$ cat src/rtl/ifetch_unit_pkg.sv
// ---------------------------------------------------------------------------
// ifetch_unit_pkg : shared fetch-path types and constants
// Revision: 1.0
// ---------------------------------------------------------------------------
`default_nettype none

package ifetch_unit_pkg;

    localparam logic [31:0] CPU_RESET_PC = 32'h0000_3000;
    localparam int          ENTRY_W      = 64;

    typedef enum logic [1:0] {
        IDLE = 2'd0,
        WAIT = 2'd1,
        DROP = 2'd2
    } fetch_state_t;

    // Buffer entry layout: instruction word in the upper half, its address below.
    function automatic logic [ENTRY_W-1:0] pack_entry(input logic [31:0] word,
                                                      input logic [31:0] addr);
        return {word, addr};
    endfunction

endpackage

`default_nettype wire

$ cat src/rtl/fetch_fifo.sv
// ---------------------------------------------------------------------------
// fetch_fifo : DEPTH-entry FIFO with wrap-around pointers and same-cycle flush
// Revision: 1.0
// ---------------------------------------------------------------------------
`default_nettype none

module fetch_fifo #(
    parameter int DEPTH = 2,
    parameter int WIDTH = 64
) (
    input  logic                     clk,
    input  logic                     rst_n,
    input  logic                     flush,
    input  logic                     push,
    input  logic [WIDTH-1:0]         push_data,
    input  logic                     pop,
    output logic [$clog2(DEPTH):0]   count,
    output logic [WIDTH-1:0]         head,
    output logic                     valid
);

    localparam int                PTR_W  = $clog2(DEPTH);
    localparam int                CNT_W  = PTR_W + 1;
    localparam logic [CNT_W-1:0]  C_FULL = CNT_W'(DEPTH);

    logic [WIDTH-1:0] r_mem [DEPTH];
    logic [PTR_W-1:0] r_wr_ptr;
    logic [PTR_W-1:0] r_rd_ptr;
    logic [CNT_W-1:0] r_count;
    logic             w_do_pop;
    logic             w_do_push;

    // A pop frees the head slot, so a push alongside it is legal even when full.
    assign w_do_pop  = pop && (r_count != '0);
    assign w_do_push = push && ((r_count != C_FULL) || w_do_pop);

    always_ff @(posedge clk or negedge rst_n) begin
        if (!rst_n) begin
            r_wr_ptr <= '0;
            r_rd_ptr <= '0;
            r_count  <= '0;
            for (int i = 0; i < DEPTH; i++) begin
                r_mem[i] <= '0;
            end
        end else if (flush) begin
            r_wr_ptr <= '0;
            r_rd_ptr <= '0;
            r_count  <= '0;
        end else begin
            if (w_do_push) begin
                r_mem[r_wr_ptr] <= push_data;
                r_wr_ptr        <= r_wr_ptr + PTR_W'(1);
            end
            if (w_do_pop) begin
                r_rd_ptr <= r_rd_ptr + PTR_W'(1);
            end
            case ({w_do_push, w_do_pop})
                2'b10:   r_count <= r_count + CNT_W'(1);
                2'b01:   r_count <= r_count - CNT_W'(1);
                default: r_count <= r_count;
            endcase
        end
    end

    assign count = r_count;
    assign head  = r_mem[r_rd_ptr];
    assign valid = (r_count != '0);

endmodule

`default_nettype wire

$ cat src/rtl/ifetch_unit.sv
// ---------------------------------------------------------------------------
// ifetch_unit : single-outstanding instruction fetch with flush and fetch buffer
// Revision: 1.0
// ---------------------------------------------------------------------------
`default_nettype none

module ifetch_unit
    import ifetch_unit_pkg::*;
#(
    parameter logic [31:0] RESET_PC = CPU_RESET_PC,
    parameter int          DEPTH    = 2
) (
    input  logic        clk,
    input  logic        rst_n,
    input  logic [31:0] pc,
    output logic        pc_hold,
    input  logic        flush,
    output logic        imem_req,
    output logic [31:0] imem_addr,
    input  logic        imem_ack,
    input  logic [31:0] imem_rdata,
    output logic        inst_valid,
    output logic [31:0] inst,
    output logic [31:0] inst_pc,
    input  logic        dec_ready
);

    localparam int               CNT_W  = $clog2(DEPTH) + 1;
    localparam logic [CNT_W-1:0] C_FULL = CNT_W'(DEPTH);

    fetch_state_t       r_state;
    logic [31:0]        r_addr;
    logic [CNT_W-1:0]   w_count;
    logic [ENTRY_W-1:0] w_head;
    logic               w_issue;
    logic               w_push;
    logic               w_pop;

    // rst_n gates the combinational outputs so they sit at reset values immediately.
    assign w_issue   = rst_n && (r_state == IDLE) && (w_count < C_FULL) && !flush;
    assign pc_hold   = !(w_issue || (flush && rst_n));
    assign imem_req  = w_issue;
    assign imem_addr = w_issue ? pc : 32'h0;

    assign w_push = (r_state == WAIT) && imem_ack && !flush;
    assign w_pop  = inst_valid && dec_ready && !flush;

    always_ff @(posedge clk or negedge rst_n) begin
        if (!rst_n) begin
            r_state <= IDLE;
            r_addr  <= RESET_PC;
        end else begin
            case (r_state)
                IDLE: begin
                    if (w_issue) begin
                        r_addr  <= pc;
                        r_state <= WAIT;
                    end
                end
                WAIT: begin
                    if (flush) begin
                        r_state <= imem_ack ? IDLE : DROP;
                    end else if (imem_ack) begin
                        r_state <= IDLE;
                    end
                end
                DROP: begin
                    // The ack retires the only outstanding request, flush or not.
                    if (imem_ack) begin
                        r_state <= IDLE;
                    end
                end
                default: r_state <= IDLE;
            endcase
        end
    end

    fetch_fifo #(
        .DEPTH (DEPTH),
        .WIDTH (ENTRY_W)
    ) u_fetch_fifo (
        .clk       (clk),
        .rst_n     (rst_n),
        .flush     (flush),
        .push      (w_push),
        .push_data (pack_entry(imem_rdata, r_addr)),
        .pop       (w_pop),
        .count     (w_count),
        .head      (w_head),
        .valid     (inst_valid)
    );

    assign inst    = w_head[63:32];
    assign inst_pc = w_head[31:0];

endmodule

`default_nettype wire

$ cat config.mk
export PLATFORM = asap7
export DESIGN_NAME = ifetch_unit
export DESIGN_NICKNAME = d
export VERILOG_FILES = /design/src/rtl/ifetch_unit_pkg.sv /design/src/rtl/fetch_fifo.sv /design/src/rtl/ifetch_unit.sv
export SDC_FILE = /design/constraint.sdc
export NUM_CORES = 1
export LEC_CHECK = 0
export ABC_AREA = 1
export BUFFER_PORTS_ARGS = -buffer_cell BUFx2_ASAP7_75t_R
export CORE_UTILIZATION = 55
export CORNER = WC
export CTS_CLUSTER_DIAMETER = 30
export DETAILED_ROUTE_END_ITERATION = 10
export PLACE_DENSITY_LB_ADDON = 0.25
export REMOVE_ABC_BUFFERS = 1
export SYNTH_ARGS = -nofsm -noshare
export SYNTH_HDL_FRONTEND = slang
export SYNTH_HIERARCHICAL = 1
export SYNTH_MINIMUM_KEEP_SIZE = 0
export SYNTH_SLANG_ARGS = --single-unit
$ cat constraint.sdc
# times in ps, capacitances in fF
create_clock -name clk -period 1040 [get_ports clk]
set_clock_uncertainty 10 [all_clocks]
set_input_delay 260 -clock clk [delete_from_list [all_inputs] [get_ports clk]]
set_output_delay 260 -clock clk [all_outputs]
set_load 5 [all_outputs]
==> summary.md <==
| Metric | Value |
|---|---|
| Max cap viols | `0` |
| Antenna cell count | `0` |
| Status | `finished clean` |
| Max_slew headroom | `0.263` |
| Final nets | `1202` |
| Period utilisation layout | `0.881` |
| Die Span X | `approximately 18 um` |
| DP Area | `~150 um^2` |
| Clock root buffer | `BUFx4` |
| Hold crit path type | `register to register` |
| Synthesis Warnings | `33` |
| Via/cell ratio | `6.50` |
| GPL Wtd Cong | `0.542` |
| Sequential share of the synthesized area | `0.471` |
| Reg2reg setup slack | `around 380 ps` |
| DPL Wire Length | `1620 um` |
| Final setup violation count | `0` |
| Worst setup SP type | `primary input` |
| ANT nets after route | `0` |
| GRT Total Usage | `0.0941` |
| Vias | `8194` |
| Post-route DRC | `0` |
| Max VDD drop | `0.00156 V` |
| Least-Margin Pin Slew | `236 ps` |
| WHS Path Cells | `3` |
| Detailed Route Iter0 Violations | `199` |
| Die Ht | `17.6 um` |
| Initial Util | `0.559` |
| #FFs+latches synth | `166` |
| Largest net degree at the start of global routing | `a little under 80` |
| Die Area | `309 um^2` |
| Hold Path End | `r_addr[12]$_DFFE_PN1P_` |
| Post-Synthesis Cells | `821` |
| Reg2reg start | `r_state[1]$_DFFE_PN0P_` |
| Vias in the first global route | `7711` |
| Setup TNS | `0 ps` |
| Setup CP Type | `primary input to primary output` |
| Final Critical Period | `between 900 and 1000 ps` |
| CP Capture Type | `primary output` |
| Drt first pass iters | `4` |
| Post-Syn Area | `134 um^2` |
| Number of port buffers | `167` |
| Leak Pwr | `1450 nW` |
| Synthesized area per cell | `0.163 um^2` |
| Max clock buf depth | `2` |
| WL/cell | `roughly 1.9 um` |
| Worst-Skew Late Latency | `between 100 and 150 ps` |
| Reg2reg path depth | `7` |
| Row count | `57` |
| Share of cells above drive strength 1 | `0.420` |
| CP max FO | `72` |
| Unrepaired setup endpoints after global routing | `no` |
| Clock sinks | `166` |
| Final instance area | `156 um^2` |
| CTS tree | `built` |
| Worst reg2reg path endpoint | `u_fetch_fifo/r_mem[102]$_DFFE_PN0P_` |
| Distinct cells, synth | `26` |
| Setup bufs post-CTS | `0` |
| Clock-pin slew on the worst setup and hold paths | `between 20 and 25 ps` |
| Arr. time, crit path | `646 ps` |
| Cts hold-fix bufs | `0` |
| Core Box Area | `around 240 um^2` |
| I/O pin total | `168` |
| Pwr Density | `3740 nW/um^2` |
| Routed WL | `roughly 2300 um` |
| Final hold vios | `0` |
| Maximum operating frequency | `approximately 1.1 GHz` |
| Hold path start | `r_addr[12]$_DFFE_PN1P_` |
| H-Tree Depth | `4` |
| Final count of pins violating max slew | `0` |
| Total CTS buffers | `17` |
| GRT overflow | `0` |
| Worst EP required | `770 ps` |
| First-pass GRT wire length | `3790 um` |
| Layout Area Growth over Synthesis | `16.7%` |
| CTS resizes | `0` |
==> where the power goes <==
group          internal [W]  switching (W)
combinational      0.000107       0.000133
clock             0.0000686      0.0000613
sequential         0.000188      0.0000244
total              0.000364       0.000219
==> metrics by stage <==
step	hold WS (ps)	utilization	setup slack (ps)	total power, W	cells
2_1_floorplan	87.2	-	-217	0.000405	927
3_3_place_gp	91.5	0.627	141	0.000456	1228
3_5_place_dp	91.7	0.627	137	0.000458	1228
4_1_cts	91.1	0.652	136	0.000587	1260
5_1_grt	94.8	0.652	109	0.000603	1260
6_report	90.4	0.652	124	0.000584	1260
==> routing by layer <==
| metal | wire, um | track usage | share of wire | up-vias |
|---|---|---|---|---|
| M5 | 81 | 0.0253 | 0.035 | 0 |
| M6 | 0 | 0 | 0 | 0 |
| M7 | 0 | 0 | 0 | - |
| M1 | - | - | - | 3045 |
| M4 | 239 | 0.0304 | 0.10 | 96 |
| M2 | 894 | 0.226 | 0.38 | 4562 |
| M3 | 1120 | 0.184 | 0.48 | 491 |
==> layout make-up <==
cell class                      count  area, um^2
Clock buffer                       20        3.98
Clock inverter                     12        1.92
Fill cell                        1249        83.3
Inverter                           75        3.85
Multi-Input combinational cell    520        58.5
Sequential cell                   166        62.9
Tap cell                          114        3.32
Tie cell                          166        7.26
Timing Repair Buffer              187        14.3
==> flip-flops by register name (all words and copies together), names as in the netlist <==
signal                 flops
u_fetch_fifo/r_mem       128
r_addr                    32
r_state                    2
u_fetch_fifo/count         2
u_fetch_fifo/r_rd_ptr      1
u_fetch_fifo/r_wr_ptr      1
==> cell families (layout without fill, tap and decap cells) <==
group	count (synthesis)	in the layout	synth area share
AOI/OAI and AO/OA	238	238	0.190
xor gates and xnor gates	2	2	0.00240
buffers and inverters	133	294	0.0914
DFF	166	166	0.471
other	2	166	0.000654
and+or+nand+nor	280	280	0.245
==> placed cells by master, fill, tap and decap left out, drive strengths merged <==
| cell | count |
|---|---|
| INV | 84 |
| CKINVDC | 3 |
| XNOR2 | 1 |
| OA21 | 1 |
| NAND2 | 41 |
| XOR2 | 1 |
| BUF | 207 |
| NAND3 | 33 |
| AO21 | 131 |
| DFFASRHQN | 166 |
| AND2 | 65 |
| NOR2 | 137 |
| AOI21 | 71 |
| OAI21 | 35 |
| TIEHI | 166 |
| AND3 | 4 |
==> how the worst max path moves through the flow <==
stage                                            from       endpoint
floorplan           u_fetch_fifo/r_rd_ptr$_DFFE_PN0P_        inst[0]
global placement                                rst_n  imem_addr[31]
detailed placement                              rst_n  imem_addr[25]
CTS                                             rst_n  imem_addr[25]
global route                                    rst_n  imem_addr[31]
finish                                          rst_n  imem_addr[25]
==> synth_stat cells (all sizes together) <==
cell / number / area (um^2)
DFFASRHQN: 166 / 62.9
NOR2: 137 / 12.2
AO21: 131 / 12.9
INV: 75 / 3.81
AOI21: 71 / 8.28
AND2: 65 / 5.74
BUF: 58 / 8.41
NAND2: 41 / 5.45
OAI21: 35 / 4.08
NAND3: 33 / 9.10
AND3: 4 / 0.350
TIEHI: 2 / 0.0875
OA21: 1 / 0.102
XNOR2: 1 / 0.160
XOR2: 1 / 0.160
==> worst max-delay path: stages <==
cell and delay (ps):
BUFx8 52, NAND2x2 56, NOR2x2 24, BUFx5 83, NAND3x2 53, INVx2 16, BUFx2 43
(Power assumes the default switching activity.)
